The PDK used here is ASAP7 with modified .lib files: the timing, capacitance and power values were changed, while the .lef, .gds and wire RC files are unchanged. All results below are for the modified .lib, and differ from what the original PDK gives.

File: config.mk
export PLATFORM = asap7
export DESIGN_NAME = conv1_sched
export DESIGN_NICKNAME = d
export VERILOG_FILES = /design/src/rtl/conv1_sched.sv
export SDC_FILE = /design/constraint.sdc
export NUM_CORES = 1
export LEC_CHECK = 0
export BUFFER_PORTS_ARGS = -buffer_cell BUFx4_ASAP7_75t_R
export CELL_PAD_IN_SITES_DETAIL_PLACEMENT = 2
export CELL_PAD_IN_SITES_GLOBAL_PLACEMENT = 2
export CORE_UTILIZATION = 35
export CORNER = WC
export DETAILED_ROUTE_END_ITERATION = 8
export GPL_TIMING_DRIVEN = 0
export PLACE_DENSITY_LB_ADDON = 0.1
export SLEW_MARGIN = 25
export SYNTH_ARGS = -nofsm -noshare
export SYNTH_HDL_FRONTEND = slang
export SYNTH_SLANG_ARGS = --single-unit
export WC_NLDM_LIB_FILES = /design/modified/asap7sc7p5t_AO_RVT_SS_nldm_211120.lib /design/modified/asap7sc7p5t_INVBUF_RVT_SS_nldm_220122.lib /design/modified/asap7sc7p5t_OA_RVT_SS_nldm_211120.lib /design/modified/asap7sc7p5t_SIMPLE_RVT_SS_nldm_211120.lib /design/modified/asap7sc7p5t_SEQ_RVT_SS_nldm_220123.lib
File: constraint.sdc
# times in ps, capacitances in fF
create_clock -name clk -period 750 [get_ports clk]
set_clock_uncertainty 15 [all_clocks]
set_input_delay 112.5 -clock clk [delete_from_list [all_inputs] [get_ports clk]]
set_output_delay 112.5 -clock clk [all_outputs]
set_load 5 [all_outputs]
File: src/rtl/conv1_sched.sv
// Conv layer-1 sequencer: steps one shared MAC over every output element and its
// kernel taps, drains the MAC pipeline and hands each result to write-back.
module conv1_sched #(
  parameter int IN_W    = 227,
  parameter int IN_C    = 3,
  parameter int K       = 11,
  parameter int STRIDE  = 4,
  parameter int OUT_HW  = 55,
  parameter int OUT_C   = 96,
  parameter int MAC_LAT = 3,
  parameter int IA_W    = 18,
  parameter int WA_W    = 16
) (
  input  logic            clk,
  input  logic            rst,
  input  logic            start,
  input  logic            mem_stall,
  output logic [IA_W-1:0] in_addr,
  output logic [WA_W-1:0] wt_addr,
  output logic            rd_en,
  output logic            mac_clr,
  output logic            mac_en,
  output logic            mac_last,
  output logic            wr_req,
  input  logic            wr_ack,
  output logic [5:0]      out_row,
  output logic [5:0]      out_col,
  output logic [6:0]      out_ch,
  output logic            busy,
  output logic            done
);

  localparam logic [2:0] S_IDLE  = 3'd0;
  localparam logic [2:0] S_LOAD  = 3'd1;
  localparam logic [2:0] S_DRAIN = 3'd2;
  localparam logic [2:0] S_WRITE = 3'd3;
  localparam logic [2:0] S_DONE  = 3'd4;

  localparam int DW = (MAC_LAT > 1) ? $clog2(MAC_LAT) : 1;

  localparam logic [7:0]      CI_MAX    = 8'(IN_C - 1);
  localparam logic [7:0]      K_MAX     = 8'(K - 1);
  localparam logic [5:0]      HW_MAX    = 6'(OUT_HW - 1);
  localparam logic [6:0]      OC_MAX    = 7'(OUT_C - 1);
  localparam logic [DW-1:0]   DRAIN_MAX = DW'(MAC_LAT - 1);

  // Stride constants let every address term advance by addition alone.
  localparam logic [IA_W-1:0] KX_STEP  = IA_W'(IN_C);
  localparam logic [IA_W-1:0] KY_STEP  = IA_W'(IN_W * IN_C);
  localparam logic [IA_W-1:0] COL_STEP = IA_W'(STRIDE * IN_C);
  localparam logic [IA_W-1:0] ROW_STEP = IA_W'(STRIDE * IN_W * IN_C);
  localparam logic [WA_W-1:0] OC_STEP  = WA_W'(K * K * IN_C);

  logic [2:0]      state;
  logic [7:0]      ci, kx, ky;
  logic [IA_W-1:0] kx_off, ky_off, col_base, row_base;
  logic [WA_W-1:0] wt_tap, oc_base;
  logic [5:0]      oy, ox;
  logic [6:0]      oc;
  logic [DW-1:0]   drain_cnt;
  logic            issue, tap_first, tap_last, elem_last, xfer;

  assign issue     = (state == S_LOAD) && !mem_stall;
  assign tap_first = (ci == 8'd0) && (kx == 8'd0) && (ky == 8'd0);
  assign tap_last  = (ci == CI_MAX) && (kx == K_MAX) && (ky == K_MAX);
  assign elem_last = (oy == HW_MAX) && (ox == HW_MAX) && (oc == OC_MAX);
  assign xfer      = (state == S_WRITE) && wr_ack;

  assign rd_en    = issue;
  assign mac_en   = issue;
  assign mac_clr  = issue && tap_first;
  assign mac_last = issue && tap_last;
  assign wr_req   = (state == S_WRITE);
  assign busy     = (state != S_IDLE);
  assign done     = (state == S_DONE);
  assign out_row  = oy;
  assign out_col  = ox;
  assign out_ch   = oc;

  assign in_addr = (state == S_LOAD) ?
                   (row_base + col_base + ky_off + kx_off + IA_W'(ci)) : '0;
  assign wt_addr = (state == S_LOAD) ? (oc_base + wt_tap) : '0;

  always_ff @(posedge clk or posedge rst) begin
    if (rst) begin
      state <= S_IDLE;
    end else begin
      case (state)
        S_IDLE:  if (start) state <= S_LOAD;
        S_LOAD:  if (issue && tap_last) state <= S_DRAIN;
        S_DRAIN: if (drain_cnt == DRAIN_MAX) state <= S_WRITE;
        S_WRITE: if (wr_ack) state <= elem_last ? S_DONE : S_LOAD;
        S_DONE:  state <= S_IDLE;
        default: state <= S_IDLE;
      endcase
    end
  end

  // Tap counters wrap back to zero on the last tap, so each element starts clean.
  always_ff @(posedge clk or posedge rst) begin
    if (rst) begin
      ci     <= '0;
      kx     <= '0;
      ky     <= '0;
      kx_off <= '0;
      ky_off <= '0;
      wt_tap <= '0;
    end else if (issue) begin
      wt_tap <= tap_last ? '0 : wt_tap + WA_W'(1);
      if (ci == CI_MAX) begin
        ci <= '0;
        if (kx == K_MAX) begin
          kx     <= '0;
          kx_off <= '0;
          if (ky == K_MAX) begin
            ky     <= '0;
            ky_off <= '0;
          end else begin
            ky     <= ky + 8'd1;
            ky_off <= ky_off + KY_STEP;
          end
        end else begin
          kx     <= kx + 8'd1;
          kx_off <= kx_off + KX_STEP;
        end
      end else begin
        ci <= ci + 8'd1;
      end
    end
  end

  // Output element indices advance only when write-back accepts the result.
  always_ff @(posedge clk or posedge rst) begin
    if (rst) begin
      oc       <= '0;
      ox       <= '0;
      oy       <= '0;
      oc_base  <= '0;
      col_base <= '0;
      row_base <= '0;
    end else if (xfer) begin
      if (oc == OC_MAX) begin
        oc      <= '0;
        oc_base <= '0;
        if (ox == HW_MAX) begin
          ox       <= '0;
          col_base <= '0;
          if (oy == HW_MAX) begin
            oy       <= '0;
            row_base <= '0;
          end else begin
            oy       <= oy + 6'd1;
            row_base <= row_base + ROW_STEP;
          end
        end else begin
          ox       <= ox + 6'd1;
          col_base <= col_base + COL_STEP;
        end
      end else begin
        oc      <= oc + 7'd1;
        oc_base <= oc_base + OC_STEP;
      end
    end
  end

  always_ff @(posedge clk or posedge rst) begin
    if (rst) begin
      drain_cnt <= '0;
    end else if (state == S_DRAIN) begin
      drain_cnt <= (drain_cnt == DRAIN_MAX) ? '0 : drain_cnt + DW'(1);
    end else begin
      drain_cnt <= '0;
    end
  end

endmodule

File: asap7_excerpts/config.mk
# From asap7/config.mk (excerpt)
# The design's config.mk overrides what is set with ?=.
export DONT_USE_CELLS          = *x1p*_ASAP7* *xp*_ASAP7*
export DONT_USE_CELLS          += SDF* ICG*
export IO_PLACER_H             ?= M4
export IO_PLACER_V             ?= M5
export MIN_ROUTING_LAYER       ?= M2
export MIN_CLK_ROUTING_LAYER   ?= M4
export MAX_ROUTING_LAYER       ?= M7
File: asap7_excerpts/tech.lef
# From asap7/lef/asap7_tech_1x_201209.lef (excerpt)
LAYER M1
  TYPE ROUTING ;
  DIRECTION VERTICAL ;
  PITCH 0.036 ;
  WIDTH 0.018 ;
END M1
LAYER M2
  TYPE ROUTING ;
  DIRECTION HORIZONTAL ;
  WIDTH 0.018 ;
  PITCH 0.045 0.036 ;
END M2
LAYER M3
  TYPE ROUTING ;
  DIRECTION VERTICAL ;
  PITCH 0.036 ;
  WIDTH 0.018 ;
END M3
LAYER M4
  TYPE ROUTING ;
  DIRECTION HORIZONTAL ;
  PITCH 0.048 ;
  WIDTH 0.024 ;
END M4
LAYER M5
  TYPE ROUTING ;
  DIRECTION VERTICAL ;
  PITCH 0.048 ;
  WIDTH 0.024 ;
END M5
LAYER M6
  TYPE ROUTING ;
  DIRECTION HORIZONTAL ;
  PITCH 0.064 ;
  WIDTH 0.032 ;
END M6
LAYER M7
  TYPE ROUTING ;
  DIRECTION VERTICAL ;
  PITCH 0.064 ;
  WIDTH 0.032 ;
  TYPE ROUTING ;
  DIRECTION VERTICAL ;
END M7
# From asap7/lef/asap7sc7p5t_28_R_1x_220121a.lef (excerpt)
SITE asap7sc7p5t
  CLASS CORE ;
  SIZE 0.054 BY 0.270 ;
END asap7sc7p5t
File: asap7_excerpts/setRC.tcl
# From asap7/setRC.tcl (excerpt)
# Resistance in kohm and capacitance in fF, per um of wire. Final timing uses extracted values instead.
set_layer_rc -layer M2 -resistance 4.62311E-02 -capacitance 1.84542E-01
set_layer_rc -layer M3 -resistance 3.63251E-02 -capacitance 1.53955E-01
set_layer_rc -layer M4 -resistance 2.03083E-02 -capacitance 1.89434E-01
set_layer_rc -layer M5 -resistance 1.93005E-02 -capacitance 1.71593E-01
set_layer_rc -layer M6 -resistance 1.18619E-02 -capacitance 1.76146E-01
set_layer_rc -layer M7 -resistance 1.25311E-02 -capacitance 1.47030E-01
set_wire_rc -signal -resistance 3.23151E-02 -capacitance 1.73323E-01
set_wire_rc -clock -resistance 5.13971E-02 -capacitance 1.44549E-01
File: asap7_excerpts/modified/cells.lib
/* modified .lib: these are not the original PDK's values */
/* Excerpt of the modified library that the flow read. Cells: for some kinds of gate, the type with
   the most total area after synthesis of the first run. It also covers part of the worst setup path
   after synthesis of the first run. Some of that path's arcs have their delay table, with only the
   index points near the path's slews and loads. Where several tables fit an arc's edges, the
   slowest sets its delay; tables that set no delay on this path are left out. Further tables are
   examples, with their first few index points only. All files have the units and conditions of the
   first. Other cells, attributes and tables are omitted. */
/* /design/modified/asap7sc7p5t_AO_RVT_SS_nldm_211120.lib (modified) */
library (asap7sc7p5t_AO_RVT_SS_nldm_211120) {
  delay_model : table_lookup;
  capacitive_load_unit (1,ff);
  leakage_power_unit : "1pW";
  time_unit : "1ps";
  voltage_unit : "1V";
  nom_voltage : 0.63;
  lu_table_template (delay_template_7x7_x1) {
    variable_1 : input_net_transition;
    variable_2 : total_output_net_capacitance;
  }
  cell (AO21x1_ASAP7_75t_R) {
    area : 0.08748;
    leakage_power () {
      value : 1148.81;
    }
    pin (Y) {
      direction : output;
      function : "(A1 * A2) + (B)";
    }
    pin (A1) {
      direction : input;
      capacitance : 0.344719;
    }
    pin (A2) {
      direction : input;
      capacitance : 0.353929;
    }
    pin (B) {
      direction : input;
      capacitance : 0.354524;
    }
  }
  cell (AO221x1_ASAP7_75t_R) {
    area : 0.1458;
    pin (Y) {
      direction : output;
      function : "(A1 * A2) + (B1 * B2) + (C)";
      timing () {
        related_pin : "A2";
        timing_sense : positive_unate;
        timing_type : combinational;
        when : "(A1 * !B1 * !B2 * !C)";
        cell_rise (delay_template_7x7_x1) {
          index_1 ("10, 20, 40");
          index_2 ("0.72, 1.44");
          values ( \
            "39.4986, 45.505", \
            "42.1561, 48.1798", \
            "47.4846, 53.4919" \
          );
        }
      }
    }
    pin (A1) {
      direction : input;
      capacitance : 0.292894;
    }
    pin (A2) {
      direction : input;
      capacitance : 0.271128;
    }
    pin (B1) {
      direction : input;
      capacitance : 0.32405;
    }
    pin (B2) {
      direction : input;
      capacitance : 0.302211;
    }
    pin (C) {
      direction : input;
      capacitance : 0.30009;
    }
  }
}
/* /design/modified/asap7sc7p5t_INVBUF_RVT_SS_nldm_220122.lib (modified) */
library (asap7sc7p5t_INVBUF_RVT_SS_nldm_211120) {
  lu_table_template (delay_template_7x7_x1) {
    variable_1 : input_net_transition;
    variable_2 : total_output_net_capacitance;
  }
  power_lut_template (power_template_7x7_x1) {
    variable_1 : input_transition_time;
    variable_2 : total_output_net_capacitance;
  }
  cell (BUFx2_ASAP7_75t_R) {
    area : 0.0729;
    leakage_power () {
      value : 2677.98;
    }
    pin (Y) {
      direction : output;
      function : "A";
      timing () {
        related_pin : "A";
        timing_sense : positive_unate;
        timing_type : combinational;
        cell_rise (delay_template_7x7_x1) {
          index_1 ("5, 10");
          index_2 ("1.44, 2.88, 5.76");
          values ( \
            "15.1324, 18.417, 24.4065", \
            "16.3086, 19.6079, 25.5358" \
          );
        }
      }
      internal_power () {
        related_pin : "A";
        rise_power (power_template_7x7_x1) {
          index_1 ("5, 10");
          index_2 ("1.44, 2.88, 5.76");
          values ( \
            "0.076683, 0.0801758, 0.0829091", \
            "0.075623, 0.0789986, 0.0817611" \
          );
        }
      }
    }
    pin (A) {
      direction : input;
      capacitance : 0.45585;
    }
  }
  cell (INVx1_ASAP7_75t_R) {
    area : 0.04374;
    leakage_power () {
      value : 777.874;
    }
    pin (Y) {
      direction : output;
      function : "!A";
      timing () {
        related_pin : "A";
        timing_sense : negative_unate;
        timing_type : combinational;
        cell_rise (delay_template_7x7_x1) {
          index_1 ("20, 40, 80");
          index_2 ("0.72, 1.44");
          values ( \
            "11.1033, 14.621", \
            "14.7224, 19.5831", \
            "19.5128, 26.2811" \
          );
        }
      }
    }
    pin (A) {
      direction : input;
      capacitance : 0.601917;
    }
  }
}
/* /design/modified/asap7sc7p5t_OA_RVT_SS_nldm_211120.lib (modified) */
library (asap7sc7p5t_OA_RVT_SS_nldm_211120) {
  lu_table_template (delay_template_7x7_x1) {
    variable_1 : input_net_transition;
    variable_2 : total_output_net_capacitance;
  }
  cell (OAI21x1_ASAP7_75t_R) {
    area : 0.11664;
    leakage_power () {
      value : 2691.99;
    }
    pin (Y) {
      direction : output;
      function : "(!A1 * !A2) + (!B)";
      timing () {
        related_pin : "A1";
        timing_sense : negative_unate;
        timing_type : combinational;
        cell_rise (delay_template_7x7_x1) {
          index_1 ("5, 10");
          index_2 ("0.72, 1.44, 2.88");
          values ( \
            "12.6942, 16.6222, 24.3576", \
            "13.8792, 17.7886, 25.5796" \
          );
        }
      }
    }
    pin (A1) {
      direction : input;
      capacitance : 0.740333;
    }
    pin (A2) {
      direction : input;
      capacitance : 0.629544;
    }
    pin (B) {
      direction : input;
      capacitance : 0.840643;
    }
  }
}
/* /design/modified/asap7sc7p5t_SIMPLE_RVT_SS_nldm_211120.lib (modified) */
library (asap7sc7p5t_SIMPLE_RVT_SS_nldm_211120) {
  lu_table_template (delay_template_7x7_x1) {
    variable_1 : input_net_transition;
    variable_2 : total_output_net_capacitance;
  }
  power_lut_template (power_template_7x7_x1) {
    variable_1 : input_transition_time;
    variable_2 : total_output_net_capacitance;
  }
  cell (AND2x2_ASAP7_75t_R) {
    area : 0.08748;
    leakage_power () {
      value : 3410.27;
    }
    pin (Y) {
      direction : output;
      function : "(A * B)";
    }
    pin (A) {
      direction : input;
      capacitance : 0.313247;
    }
    pin (B) {
      direction : input;
      capacitance : 0.343272;
    }
  }
  cell (AND4x1_ASAP7_75t_R) {
    area : 0.10206;
    pin (Y) {
      direction : output;
      function : "(A * B * C * D)";
      timing () {
        related_pin : "C";
        timing_sense : positive_unate;
        timing_type : combinational;
        cell_rise (delay_template_7x7_x1) {
          index_1 ("10, 20, 40");
          index_2 ("0.72, 1.44, 2.88");
          values ( \
            "44.3118, 50.9126, 62.017", \
            "46.403, 52.9904, 64.0807", \
            "50.3548, 56.9035, 67.9501" \
          );
        }
      }
    }
    pin (A) {
      direction : input;
      capacitance : 0.387143;
    }
    pin (B) {
      direction : input;
      capacitance : 0.357659;
    }
    pin (C) {
      direction : input;
      capacitance : 0.355116;
    }
    pin (D) {
      direction : input;
      capacitance : 0.368537;
    }
  }
  cell (FAx1_ASAP7_75t_R) {
    area : 0.20412;
    leakage_power () {
      value : 2644.14;
    }
    pin (CON) {
      direction : output;
      function : "(!A * !B) + (!A * !CI) + (!B * !CI)";
    }
    pin (SN) {
      direction : output;
      function : "(A * B * !CI) + (A * !B * CI) + (!A * B * CI) + (!A * !B * !CI)";
    }
    pin (A) {
      direction : input;
      capacitance : 1.24425;
    }
    pin (B) {
      direction : input;
      capacitance : 1.36143;
    }
    pin (CI) {
      direction : input;
      capacitance : 1.03311;
    }
  }
  cell (MAJx2_ASAP7_75t_R) {
    area : 0.13122;
    pin (Y) {
      direction : output;
      function : "(A * B) + (A * C) + (B * C)";
      timing () {
        related_pin : "C";
        timing_sense : positive_unate;
        timing_type : combinational;
        when : "(A * !B)";
        cell_rise (delay_template_7x7_x1) {
          index_1 ("10, 20, 40");
          index_2 ("1.44, 2.88");
          values ( \
            "27.2347, 31.8746", \
            "29.5403, 34.1793", \
            "33.7428, 38.3558" \
          );
        }
      }
    }
    pin (A) {
      direction : input;
      capacitance : 0.411351;
    }
    pin (B) {
      direction : input;
      capacitance : 0.77421;
    }
    pin (C) {
      direction : input;
      capacitance : 0.65314;
    }
  }
  cell (NAND2x1_ASAP7_75t_R) {
    area : 0.08748;
    leakage_power () {
      value : 1397.26;
    }
    pin (Y) {
      direction : output;
      function : "(!A) + (!B)";
      timing () {
        related_pin : "A";
        timing_sense : negative_unate;
        timing_type : combinational;
        cell_rise (delay_template_7x7_x1) {
          index_1 ("5, 10");
          index_2 ("0.72, 1.44, 2.88");
          values ( \
            "10.8693, 14.3158, 21.0635", \
            "12.0632, 15.5393, 22.315" \
          );
        }
      }
    }
    pin (A) {
      direction : input;
      capacitance : 0.684425;
    }
    pin (B) {
      direction : input;
      capacitance : 0.684089;
    }
  }
  cell (NOR2x1_ASAP7_75t_R) {
    area : 0.08748;
    leakage_power () {
      value : 1974.69;
    }
    pin (Y) {
      direction : output;
      function : "(!A * !B)";
      timing () {
        related_pin : "A";
        timing_sense : negative_unate;
        timing_type : combinational;
        cell_rise (delay_template_7x7_x1) {
          index_1 ("5, 10, 20");
          index_2 ("0.72, 1.44, 2.88");
          values ( \
            "12.4108, 16.5494, 24.7362", \
            "13.8634, 18.0326, 26.2531", \
            "16.378, 20.5784, 28.8489" \
          );
        }
      }
    }
    pin (A) {
      direction : input;
      capacitance : 0.911999;
    }
    pin (B) {
      direction : input;
      capacitance : 0.926984;
    }
  }
  cell (OR3x1_ASAP7_75t_R) {
    area : 0.08748;
    leakage_power () {
      value : 1574.28;
    }
    pin (Y) {
      direction : output;
      function : "(A) + (B) + (C)";
    }
    pin (A) {
      direction : input;
      capacitance : 0.444835;
    }
    pin (B) {
      direction : input;
      capacitance : 0.413831;
    }
    pin (C) {
      direction : input;
      capacitance : 0.414253;
    }
  }
  cell (OR4x1_ASAP7_75t_R) {
    area : 0.10206;
    pin (Y) {
      direction : output;
      function : "(A) + (B) + (C) + (D)";
      timing () {
        related_pin : "A";
        timing_sense : positive_unate;
        timing_type : combinational;
        cell_rise (delay_template_7x7_x1) {
          index_1 ("10, 20");
          index_2 ("0.72, 1.44");
          values ( \
            "13.3639, 16.4477", \
            "15.5979, 18.6881" \
          );
        }
      }
    }
    pin (A) {
      direction : input;
      capacitance : 0.44873;
    }
    pin (B) {
      direction : input;
      capacitance : 0.413003;
    }
    pin (C) {
      direction : input;
      capacitance : 0.409741;
    }
    pin (D) {
      direction : input;
      capacitance : 0.425206;
    }
  }
  cell (TIEHIx1_ASAP7_75t_R) {
    area : 0.04374;
    leakage_power () {
      value : 1.41065;
    }
    pin (H) {
      direction : output;
      function : "1";
    }
  }
  cell (XNOR2x2_ASAP7_75t_R) {
    area : 0.16038;
    leakage_power () {
      value : 3935.95;
    }
    pin (Y) {
      direction : output;
      function : "(A * B) + (!A * !B)";
      timing () {
        related_pin : "A";
        timing_sense : positive_unate;
        timing_type : combinational;
        when : "B";
        cell_rise (delay_template_7x7_x1) {
          index_1 ("5, 10");
          index_2 ("1.44, 2.88, 5.76");
          values ( \
            "24.1694, 28.6299, 36.3368", \
            "25.1725, 29.6345, 37.3422" \
          );
        }
      }
      internal_power () {
        related_pin : "B";
        when : "!A";
        rise_power (power_template_7x7_x1) {
          index_1 ("5, 10");
          index_2 ("1.44, 2.88");
          values ( \
            "0.333997, 0.338762", \
            "0.330941, 0.335606" \
          );
        }
      }
    }
    pin (A) {
      direction : input;
      capacitance : 0.61349;
    }
    pin (B) {
      direction : input;
      capacitance : 0.583978;
    }
  }
}
/* /design/modified/asap7sc7p5t_SEQ_RVT_SS_nldm_220123.lib (modified) */
library (asap7sc7p5t_SEQ_RVT_SS_nldm_220123) {
  lu_table_template (delay_template_7x7) {
    variable_1 : input_net_transition;
    variable_2 : total_output_net_capacitance;
  }
  power_lut_template (passive_power_template_7x1) {
    variable_1 : input_transition_time;
  }
  cell (DFFASRHQNx1_ASAP7_75t_R) {
    area : 0.37908;
    leakage_power () {
      value : 5045.53;
    }
    pin (QN) {
      direction : output;
      function : "IQN";
      timing () {
        related_pin : "CLK";
        timing_sense : non_unate;
        timing_type : rising_edge;
        cell_fall (delay_template_7x7) {
          index_1 ("5, 10");
          index_2 ("2.88, 5.76");
          values ( \
            "84.1541, 100.8", \
            "85.6575, 102.292" \
          );
        }
      }
    }
    pin (CLK) {
      direction : input;
      capacitance : 0.377564;
      internal_power () {
        when : "(!D * !RESETN * !SETN * !QN)";
        rise_power (passive_power_template_7x1) {
          index_1 ("5, 10, 20");
          values ( \
            "0.203777, 0.202268, 0.199878" \
          );
        }
      }
    }
    pin (D) {
      direction : input;
      capacitance : 0.459196;
    }
    pin (RESETN) {
      direction : input;
      capacitance : 0.612502;
    }
    pin (SETN) {
      direction : input;
      capacitance : 0.892977;
    }
    ff (IQN,IQNN) {
      clear : "!SETN";
      clocked_on : "CLK";
      next_state : "!D";
      preset : "!RESETN";
    }
  }
}
Results with the modified .lib:
# The excerpt's cells in the synthesized netlist of the first run
[synth_cell_usage]
columns = ["lib_cell", "n", "total_area_um2"]
rows = [
  ["DFFASRHQNx1", 148, 56.104],
  ["XNOR2x2", 70, 11.227],
  ["BUFx2", 131, 9.550],
  ["FAx1", 42, 8.573],
  ["AND2x2", 81, 7.086],
  ["INVx1", 143, 6.255],
  ["AO21x1", 66, 5.774],
  ["NAND2x1", 60, 5.249],
  ["OR3x1", 60, 5.249],
  ["OAI21x1", 41, 4.782],
  ["NOR2x1", 29, 2.537],
  ["MAJx2", 15, 1.968],
  ["OR4x1", 17, 1.735],
  ["AND4x1", 9, 0.919],
  ["AO221x1", 6, 0.875],
  ["TIEHIx1", 1, 0.044],
  ["types not in the excerpt (23)", 252, 28.723],
  ["total", 1171, 156.648],
]

# Cell delays on the worst setup path before layout of the first run
# No wires, ideal clock.
[synth_launch]
path_kind = "register to output"
launch_clock_arrival_ps = 0.0
[synth_arcs]
columns = ["lib_cell", "pins", "edge_in_out", "in_slew_ps", "fanout", "load_cap_fF", "arc_delay_ps", "out_arrival_ps"]
rows = [
  ["DFFASRHQNx1", "CLK -> QN", "rise -> fall", 0.0, 5, 3.17, 84.3, 84.3],
  ["INVx1", "A -> Y", "fall -> rise", 50.9, 1, 1.03, 18.3, 102.7],
  ["FAx1", "CI -> SN", "rise -> fall", 21.6, 1, 0.60, 45.1, 147.8],
  ["INVx1", "A -> Y", "fall -> rise", 28.6, 1, 1.03, 14.4, 162.2],
  ["FAx1", "CI -> SN", "rise -> fall", 17.1, 1, 0.60, 44.1, 206.3],
  ["INVx1", "A -> Y", "fall -> rise", 28.4, 1, 1.03, 14.4, 220.7],
  ["FAx1", "CI -> SN", "rise -> fall", 17.0, 4, 2.91, 99.8, 320.4],
  ["MAJx2", "B -> Y", "fall -> fall", 76.1, 1, 0.59, 47.5, 368.0],
  ["AOI21x1", "A2 -> Y", "fall -> rise", 13.1, 2, 1.27, 21.0, 389.0],
  ["MAJx2", "C -> Y", "rise -> rise", 30.0, 3, 0.93, 30.0, 418.9],
  ["AO221x1", "A2 -> Y", "rise -> rise", 12.9, 1, 0.36, 37.2, 456.2],
  ["AND4x1", "C -> Y", "rise -> rise", 17.0, 3, 1.19, 50.1, 506.2],
  ["AO21x1", "A1 -> Y", "rise -> rise", 29.8, 3, 2.02, 40.2, 546.4],
  ["AND4x1", "C -> Y", "rise -> rise", 35.9, 1, 0.45, 47.1, 593.5],
  ["OR4x1", "A -> Y", "rise -> rise", 19.8, 1, 0.46, 14.4, 607.9],
  ["BUFx2", "A -> Y", "rise -> rise", 7.9, 1, 5.00, 23.5, 631.4],
]
[synth_path_end]
arrival_ps = 631.4
t_required_ps = 622.5
path_slack_ps = -8.9

Results with the modified .lib:
==> flow_summary.toml, run 1 <==
[status]
outcome = "finished, violations left"
failed_checks = "negative setup slack"

[timing]
hold_viol = 0
final_period_minus_worst_setup_slack_ps = 831
rsz_0062_raised_after_global_routing = "true"
timing.final.setup_violations = 10
drv_slew = 0
maxSlewHeadroom_pct = 58.0
max_freq_mhz = 1200
min_period_over_period_pct = 111
layout_setup_ws_ps = -81.2
least_margin_pin_slew_ps = 134
timing.setup.tns_ps = -511

[clocking]
clock_pin_slew_of_the_registers_on_the_worst_case_setup_and_hold_paths_ps = 13
cts_hold_repair.buffers = 0
htree_levels = 4
clock_tree_from_tritoncts = "built"
skew_pair_late_insertion_delay_ps = 75
clock_path_buffers = 2
numClockSinks = 148
clock_tree.root_cell = "BUFx4_ASAP7_75t_R"
cts_buffers = 17

[layout]
layout-area-overhead-vs-synth_pct = 18.4
finalInstanceArea_um2 = 186
seqCellArea_um2 = 56.1
nFillCells = 2765
post_route_cells_drive_above_1_share_pct = 39.4
post_layout_nonfiller_instances = 1617
design.final.nets = 1495
multi_input_area_um2 = 84.8
antenna_cells_inserted = 0

[synth]
synth.top_cells.by_count = "DFFASRHQNx1_ASAP7_75t_R, INVx1_ASAP7_75t_R, BUFx2_ASAP7_75t_R, AND2x2_ASAP7_75t_R, AND3x1_ASAP7_75t_R"
synth.area.top_cells = "DFFASRHQNx1_ASAP7_75t_R, XNOR2x2_ASAP7_75t_R, BUFx2_ASAP7_75t_R"
synth_top_flop_cell = "DFFASRHQNx1_ASAP7_75t_R"
async_flop_share_pct = 100
seq_area_frac_synth_pct = 35.8
syn_area_per_cell_um2 = 0.134
synth.cell_area_um2 = 157
synth_largest_type_area_fraction_pct = 35.8
synthesis.instances = 1171
synthDominantAreaCellType = "DFFASRHQNx1_ASAP7_75t_R"
yosys_warnings = 1
synth_cell_types = 39
number_of_register_bits_inferred_by_synthesis = 148
synth.most_common_cell = "DFFASRHQNx1_ASAP7_75t_R"

[die]
floorplan.initialDensity_pct = 35.2
design.die.area_um2 = 536
fp-row-count = 78
die_height_um = 23.2
placeableCoreArea_um2 = 445
fp.dieW_um = 23.2
ios = 65

[global_route]
grtUsageTotal_pct = 8.23
grt_pass1_vias = 10400
grt_start_max_net_pins = 40
grt_first_pass_wirelength_mm = 5.49
globalRouteOverflowTotal = 0

[setup_path]
crit_path_start_kind = "flop"
critPathRequiredTime_ps = 623
crit_arrival_ps = 704
crit_fanout = 4
path_class = "flop to output pin"
timing.critical_path.to_type = "output pin"

[routing]
detail_route.vias_per_cell = 6.58
detail-route-antenna-nets = 0
detail_route.wl_per_cell_um = 2.18
route.detailed.drc = 0
count_of_vias_placed_by_the_detailed_router = 10600
routed-wl-m4_um = 122
detailroute.wirelength.m3_mm = 1.83
detailed_route_iter0_violations = 293
wirelength_mm = 3.52
firstDrtPassIters = 4
route.layer.m2.wl_mm = 1.50
highest-signal-layer = "M5"

[job]
max_cap_viol_count = 0

[place]
pre_cts_ws_ps = -108
place.detailed.instances = 1544
io_buffer_count = 64
placedInstanceArea_um2 = 176
place.detailed.hpwl_mm = 2.74
gp_congestion = 0.549

[worst_hold_path]
holdCritPathClass = "primary input to asynchronous set/reset pin"

[pwr]
p_leak_nw = 2620
vdd_drop_max_mv = 2.54
power.density_nw_per_um2 = 4950
totalPowerFinal_uw = 919
path summary, 6_finish.rpt:
check	slack, ps	startpoint	endpoint	cells past startpoint
max	-81	ci[4]	in_addr[15]	18
min	39	rst	oc_base[14]	2
max reg2reg	236	out_ch[0]	col_base[17]	11
min reg2reg	57	out_ch[6]	out_ch[6]	1
max in group asynchronous	582	rst	out_col[3]	4
min in group clk	57	out_ch[6]	out_ch[6]	1
flip-flops by register name, indices dropped and copies added, names as in the netlist:
register and cells:
drain_cnt 2, state 3, out_col 6, col_base 16
ci 8, row_base 16, wt_tap 16, out_ch 7
ky_off 18, oc_base 16, ky 8, kx_off 18
out_row 6, kx 8
routing by layer:
layer  vias up  GRT usage, %
M3         209          17.3
M1        4065             -
M4          67          2.23
M5           0          1.87
M6           0             0
M7           -             0
M2        6293          18.6
cells by family (layout without fill, tap and decap cells):
family,after synthesis,after routing,share of synthesized area (%)
XOR/XNOR,108,108,11.1
other,1,150,0.0279
AND/OR/NAND/NOR,381,381,22.0
adder cells (fa/ha/maj),57,57,6.73
buffers and inverters,278,419,10.5
AO/OA/AOI/OAI,198,198,13.9
flip-flops,148,148,35.8
cell type report:
class	count	share of cell area, %
Clock buffer	21	2.29
Inverter	143	3.40
Clock inverter	11	0.424
Sequential cell	148	30.2
Timing Repair Buffer	112	6.60
Tap cell	156	2.45
Tie cell	150	3.54
Multi-Input combinational cell	744	45.7
Buffer	132	5.34
worst max-delay path: stages, from the launching register on:
cell and delay (ps):
DFFASRHQNx1_ASAP7_75t_R 73, INVx1_ASAP7_75t_R 20, FAx1_ASAP7_75t_R 67, INVx1_ASAP7_75t_R 22, FAx1_ASAP7_75t_R 50, INVx1_ASAP7_75t_R 17, FAx1_ASAP7_75t_R 47, BUFx3_ASAP7_75t_R 21
BUFx3_ASAP7_75t_R 14, BUFx6f_ASAP7_75t_R 14, NAND2x2_ASAP7_75t_R 8, OA211x2_ASAP7_75t_R 49, OA211x2_ASAP7_75t_R 50, OA21x2_ASAP7_75t_R 34, OAI22x1_ASAP7_75t_R 27, OA21x2_ASAP7_75t_R 33
XNOR2x2_ASAP7_75t_R 38, AND2x4_ASAP7_75t_R 27, BUFx6f_ASAP7_75t_R 17
power by group:
group          switching (mW)  internal [mW]  total [mW]
registers              0.0317          0.186       0.218
clock network          0.0705         0.0545       0.125
logic                   0.288          0.286       0.576
per-stage QoR:
step | hold slack [ps] | util [%]
global placement | 59.2 | 39.2
CTS | 33.4 | 41.4
finish | 39.1 | 41.7
global route | 28.7 | 41.7
floorplan | 52.9 | -
detailed placement | 58.5 | 39.5
timing repair:
| action | CTS | global route |
|---|---|---|
| pin swaps | 47 | 30 |
| setup buffers | 33 | 11 |
| gates resized for setup | 29 | 11 |
| endpoints found under the setup margin | 15 | 12 |
cells in the final DEF, fill, tap and decap left out, drive strengths merged:
master	instances
AO222	2
AOI22	2
DFFASRHQN	148
TIEHI	150
NAND3	3
AND3	75
AOI21	9
OA31	2
OR5	5
AND4	9
OAI22	4
XOR2	37
BUF	265
AND5	2
OR4	17
OR2	36
MAJ	15
OA211	13
AOI211	3
AO221	6
AO211	2
AND2	82
NOR2	29
NAND2	60
OAI21	41
XNOR2	71
OA21	33
NOR3	3
INV	154
OA22	2
OR3	60
AO21	66
AO32	13
FA	42
Note: power is estimated with default switching activity, not from simulation.
==> run 2, diff against run 1 <==
Settings changed: CORE_UTILIZATION 35 to 38.
Results with the modified .lib:
==> flow_summary.toml, run 2 (synthesized netlist as in run 1, its figures left out) <==
[status]
outcome = "finished, violations left"
failed_checks = "negative setup slack"

[timing]
layout_setup_ws_ps = -71.0
drv_slew = 0
fin_worst_hold_slack_ps = 45.7
timing.final.setup_violations = 9
min_period_over_period_pct = 109
max_freq_mhz = 1220
rsz_0062_raised_after_global_routing = "true"
least_margin_pin_slew_ps = 138
timing.setup.tns_ps = -447
hold_viol = 0
maxSlewHeadroom_pct = 56.9
final_period_minus_worst_setup_slack_ps = 821

[layout]
post_route_cells_drive_above_1_share_pct = 39.1
seqCellArea_um2 = 56.1
layout_common_cells = "TIEHIx1_ASAP7_75t_R, DFFASRHQNx1_ASAP7_75t_R, INVx1_ASAP7_75t_R, BUFx2_ASAP7_75t_R, AND3x1_ASAP7_75t_R"
reg.largest.list = "kx_off: 18 flops, ky_off: 18 flops"
design.final.nets = 1490
nFillCells = 2650
post-route-util_pct = 45.6
layout.cells.most_common = "TIEHIx1_ASAP7_75t_R"
multi_input_area_um2 = 84.5
layout-area-overhead-vs-synth_pct = 17.8
antenna_cells_inserted = 0

[setup_path]
r2r_setup_slack_ps = 238
path_class = "flop to output pin"
worstSetupStartpoint = "kx_off[7]"
critical_path.reg2reg.endpoint = "col_base[17]"
crit_fanout = 4
r2r_cells = 11
crit_arrival_ps = 693
critPathRequiredTime_ps = 623
worst_setup_path_endpoint = "in_addr[15]"
crit_path_start_kind = "flop"
path_cells = "INVx1 -> FAx1 -> FAx1 -> INVx1 -> FAx1 -> INVx1 -> NOR2x1 -> AO21x1 -> AO32x1 -> OA21x2 -> OAI22x1 -> OA21x2 -> XNOR2x2 -> AND2x4 -> BUFx6f"
crit_path_max_incr_delay_ps = 78
critPathSlowestCell = "FAx1_ASAP7_75t_R"
timing.critical_path.to_type = "output pin"
worst_r2r_startpoint = "out_ch[0]"

[clocking]
htree_levels = 4
clock_path_buffers = 2
clock_tree.root_cell = "BUFx4_ASAP7_75t_R"
clock_pin_slew_of_the_registers_on_the_worst_case_setup_and_hold_paths_ps = 14
numClockSinks = 148
clock_tree_from_tritoncts = "built"
cts_buffers = 17
skew_pair_late_insertion_delay_ps = 73

[routing]
detail_route.vias_per_cell = 6.63
detail-route-antenna-nets = 0
detailed_route_iter0_violations = 184
count_of_vias_placed_by_the_detailed_router = 10600
route.detailed.drc = 0
wirelength_mm = 3.42
firstDrtPassIters = 4
detail_route.wl_per_cell_um = 2.13

[global_route]
globalRouteOverflowTotal = 0
grtUsageTotal_pct = 8.51
grt_start_max_net_pins = 42
grt_pass1_vias = 10400
grt_first_pass_wirelength_mm = 5.43

[place]
place.detailed.hpwl_mm = 2.64
gp_congestion = 0.579
io_buffer_count = 64

[pwr]
totalPowerFinal_uw = 912
vdd_drop_max_mv = 1.77
power.density_nw_per_um2 = 4940
p_leak_nw = 2600

[die]
ios = 65
fp-row-count = 74
placeableCoreArea_um2 = 405
die_height_um = 22.3
fp.dieW_um = 22.3
floorplan.initialDensity_pct = 38.7
design.die.area_um2 = 497

[worst_hold_path]
holdCritPathClass = "primary input to asynchronous set/reset pin"

[job]
max_cap_viol_count = 0
[run 2: cell types whose count changed in the layout (fill, tap and decap cells not counted), moves of 2 or more]
cell | previous run | this run
BUFx4f_ASAP7_75t_R | 0 | 2
INVx3_ASAP7_75t_R | 3 | 1
BUFx8_ASAP7_75t_R | 2 | 4
AND2x2_ASAP7_75t_R | 72 | 74
INVx2_ASAP7_75t_R | 6 | 4
BUFx6f_ASAP7_75t_R | 14 | 11
BUFx2_ASAP7_75t_R | 128 | 132
AND2x4_ASAP7_75t_R | 10 | 8
BUFx3_ASAP7_75t_R | 45 | 42
[run 2: routing by layer]
| metal | track usage, % | up-vias | wire length, um |
|---|---|---|---|
| M1 | - | 4052 | - |
| M2 | 19.0 | 6248 | 1400 |
| M4 | 1.46 | 75 | 114 |
| M3 | 18.6 | 261 | 1830 |
| M7 | 0 | - | 0 |
| M5 | 2.10 | 0 | 73 |
| M6 | 0 | 0 | 0 |
[run 2: repair_timing]
item / CTS / global route
pin swaps: 47 / 23
cloned: 0 / 0
resized for setup: 29 / 4
setup buffers: 35 / 6
hold buffers: 0 / 0
setup endpoints to repair: 13 / 12
[run 2: stage by stage]
stage / setup WS [ps] / cells / cell area, um^2
floorplan: -2.45 / 1320 / 163
global placement: -84.8 / 1532 / 174
detailed placement: -86.6 / 1535 / 175
CTS: -87.3 / 1599 / 184
global route: -110 / 1604 / 184
finish: -71.0 / 1604 / 184
[run 2: critical path: cells and delay by family, from the launching register on]
| family | cells | cell delay (ps) |
|---|---|---|
| adders and majority gates | 3 | 194 |
| AOI/OAI and AO/OA | 5 | 185 |
| xor gates and xnor gates | 1 | 38 |
| and+or+nand+nor | 2 | 52 |
| buffers and inverters | 4 | 78 |
| DFF | 1 | 73 |
[run 2: worst min path at each step]
stage / startpoint / endpoint
5_1_grt: rst / out_row[4]
3_3_place_gp: out_ch[6] / out_ch[6]
4_1_cts: rst / out_row[4]
3_5_place_dp: out_ch[6] / out_ch[6]
2_1_floorplan: out_ch[6] / out_ch[6]
6_report: rst / out_row[4]
[run 2: area by class of cell]
cell class	count	area share, %
Timing Repair Buffer	107	6.21
Buffer	132	5.37
Multi-Input combinational cell	744	45.8
Tap cell	148	2.34
Tie cell	150	3.56
Inverter	143	3.43
Sequential cell	148	30.4
Clock buffer	27	2.65
Clock inverter	5	0.198
[run 2: where the power goes]
group | switching (mW) | internal (mW)
Combinational | 0.286 | 0.280
Clock | 0.0670 | 0.0586
Sequential | 0.0323 | 0.186
Total | 0.386 | 0.524
==> run 3, diff against run 2 <==
Settings changed: CORE_ASPECT_RATIO from default to 1.4, SKIP_CTS_REPAIR_TIMING from default to 1.
Results with the modified .lib:
==> flow_summary.toml, run 3 (synthesized netlist as in run 1, its figures left out) <==
[layout]
post_route_cells_drive_above_1_share_pct = 38.6
antenna_cells_inserted = 0
layout-area-overhead-vs-synth_pct = 18.8
layout_common_cells = "TIEHIx1_ASAP7_75t_R, DFFASRHQNx1_ASAP7_75t_R, INVx1_ASAP7_75t_R, BUFx2_ASAP7_75t_R, AND2x2_ASAP7_75t_R"
post_layout_nonfiller_instances = 1622
layout.cells.most_common = "TIEHIx1_ASAP7_75t_R"
finalInstanceArea_um2 = 186
design.final.nets = 1482
reg.largest.list = "kx_off: 18 flops, ky_off: 18 flops"

[setup_path]
critPathRequiredTime_ps = 623
crit_arrival_ps = 729
crit_fanout = 3
crit_path_start_kind = "flop"
path_class = "flop to output pin"
timing.critical_path.to_type = "output pin"

[global_route]
grtUsageTotal_pct = 8.74
grt_first_pass_wirelength_mm = 5.47
grt_pass1_vias = 10400
globalRouteOverflowTotal = 0
grt_start_max_net_pins = 41

[routing]
detail-route-antenna-nets = 0
route.layer.m2.wl_mm = 1.32
firstDrtPassIters = 4
count_of_vias_placed_by_the_detailed_router = 10700
wirelength_mm = 3.52
detail_route.wl_per_cell_um = 2.17
detail_route.vias_per_cell = 6.59
detailroute.wirelength.m3_mm = 2.00
routed-wl-m4_um = 121
route.detailed.drc = 0
detailed_route_iter0_violations = 221

[clocking]
clock_path_buffers = 2
cts_buffers = 17
clock_tree_from_tritoncts = "built"
clock_pin_slew_of_the_registers_on_the_worst_case_setup_and_hold_paths_ps = 10
clock_tree.root_cell = "BUFx8_ASAP7_75t_R"
skew_pair_late_insertion_delay_ps = 66
htree_levels = 4
numClockSinks = 148

[place]
gp_congestion = 0.555
io_buffer_count = 64
placedInstanceArea_um2 = 176
place.detailed.instances = 1564
place.detailed.hpwl_mm = 2.78

[timing]
timing.setup.tns_ps = -681
min_period_over_period_pct = 114
timing.final.setup_violations = 10
max_freq_mhz = 1170
least_margin_pin_slew_ps = 116
layout_setup_ws_ps = -107
hold_viol = 0
final_period_minus_worst_setup_slack_ps = 857
fin_worst_hold_slack_ps = 48.9
maxSlewHeadroom_pct = 63.6
drv_slew = 0
rsz_0062_raised_after_global_routing = "true"

[status]
failed_checks = "negative setup slack"
outcome = "finished, violations left"

[die]
floorplan.initialDensity_pct = 38.5
placeableCoreArea_um2 = 407
die_height_um = 26.0
ios = 65
fp.dieW_um = 19.2
fp-row-count = 88
design.die.area_um2 = 499

[worst_hold_path]
holdCritPathClass = "primary input to asynchronous set/reset pin"

[job]
max_cap_viol_count = 0

[pwr]
vdd_drop_max_mv = 1.79
p_leak_nw = 2630
power.density_nw_per_um2 = 5000
totalPowerFinal_uw = 931
## run 3: cell count changes in the layout (fill, tap and decap cells not counted), moves of 2 or more
cell / before / now
BUFx16f_ASAP7_75t_R: 3 / 20
BUFx10_ASAP7_75t_R: 16 / 0
BUFx3_ASAP7_75t_R: 42 / 33
AND2x2_ASAP7_75t_R: 74 / 78
AND2x4_ASAP7_75t_R: 8 / 4
INVx3_ASAP7_75t_R: 1 / 4
BUFx2_ASAP7_75t_R: 132 / 130
INVx2_ASAP7_75t_R: 4 / 2
## run 3: path summary, 6_finish.rpt
check                      slack, ps      start  depth (start not counted)           end
hold reg to reg                   61  out_ch[6]                          1     out_ch[6]
min in group clk                  61  out_ch[6]                          1     out_ch[6]
hold / removal                    49        rst                          2   oc_base[13]
max in group asynchronous        547        rst                          5     kx_off[0]
setup reg to reg                 240  out_ch[0]                         11  col_base[17]
setup / recovery                -107      ci[3]                         18   in_addr[14]
## run 3: report_power, final
part           switching, mW  leakage [nW]  internal [mW]  total, mW
Combinational          0.283          2000          0.274      0.559
Clock                 0.0744           199         0.0783      0.153
Sequential            0.0327           434          0.186      0.219
Total                  0.390          2630          0.538      0.931
## run 3: metrics by stage
stage          setup WS, ps  utilization [%]
2_1_floorplan         -2.45                -
3_5_place_dp          -97.5             43.3
4_1_cts                -167             45.0
6_report               -107             45.7
3_3_place_gp          -86.2             43.0
5_1_grt                -140             45.7
## run 3: final cells by class
| class | instances | area (um^2) |
|---|---|---|
| fill | 2614 | 221 |
| tie | 150 | 6.56 |
| sequential | 148 | 56.1 |
| timing repair buffer | 99 | 11.0 |
| clock buffer | 23 | 6.24 |
| buffer | 132 | 9.91 |
| tap | 176 | 5.13 |
| inverter | 143 | 6.31 |
| multi-input combinational | 744 | 84.3 |
| clock inverter | 7 | 0.525 |
## run 3: critical path, stage by stage, from the launching register on
cell	delay [ps]
DFFASRHQNx1_ASAP7_75t_R	79
INVx1_ASAP7_75t_R	24
FAx1_ASAP7_75t_R	56
INVx1_ASAP7_75t_R	19
FAx1_ASAP7_75t_R	44
INVx1_ASAP7_75t_R	17
FAx1_ASAP7_75t_R	60
BUFx3_ASAP7_75t_R	21
OR2x2_ASAP7_75t_R	23
MAJx2_ASAP7_75t_R	32
AOI21x1_ASAP7_75t_R	23
MAJx2_ASAP7_75t_R	33
AO221x1_ASAP7_75t_R	41
AND4x1_ASAP7_75t_R	56
AO21x2_ASAP7_75t_R	46
BUFx3_ASAP7_75t_R	18
XOR2x2_ASAP7_75t_R	28
AND2x4_ASAP7_75t_R	27
BUFx6f_ASAP7_75t_R	17
## run 3: per-layer routing
layer / up-vias / GRT usage, % / part of all wire [%]
M6: 0 / 0 / 0
M3: 283 / 20.6 / 57
M1: 4034 / - / -
M7: - / 0 / 0
M4: 59 / 1.43 / 3.4
M5: 0 / 2.01 / 2.2
M2: 6311 / 18.0 / 37
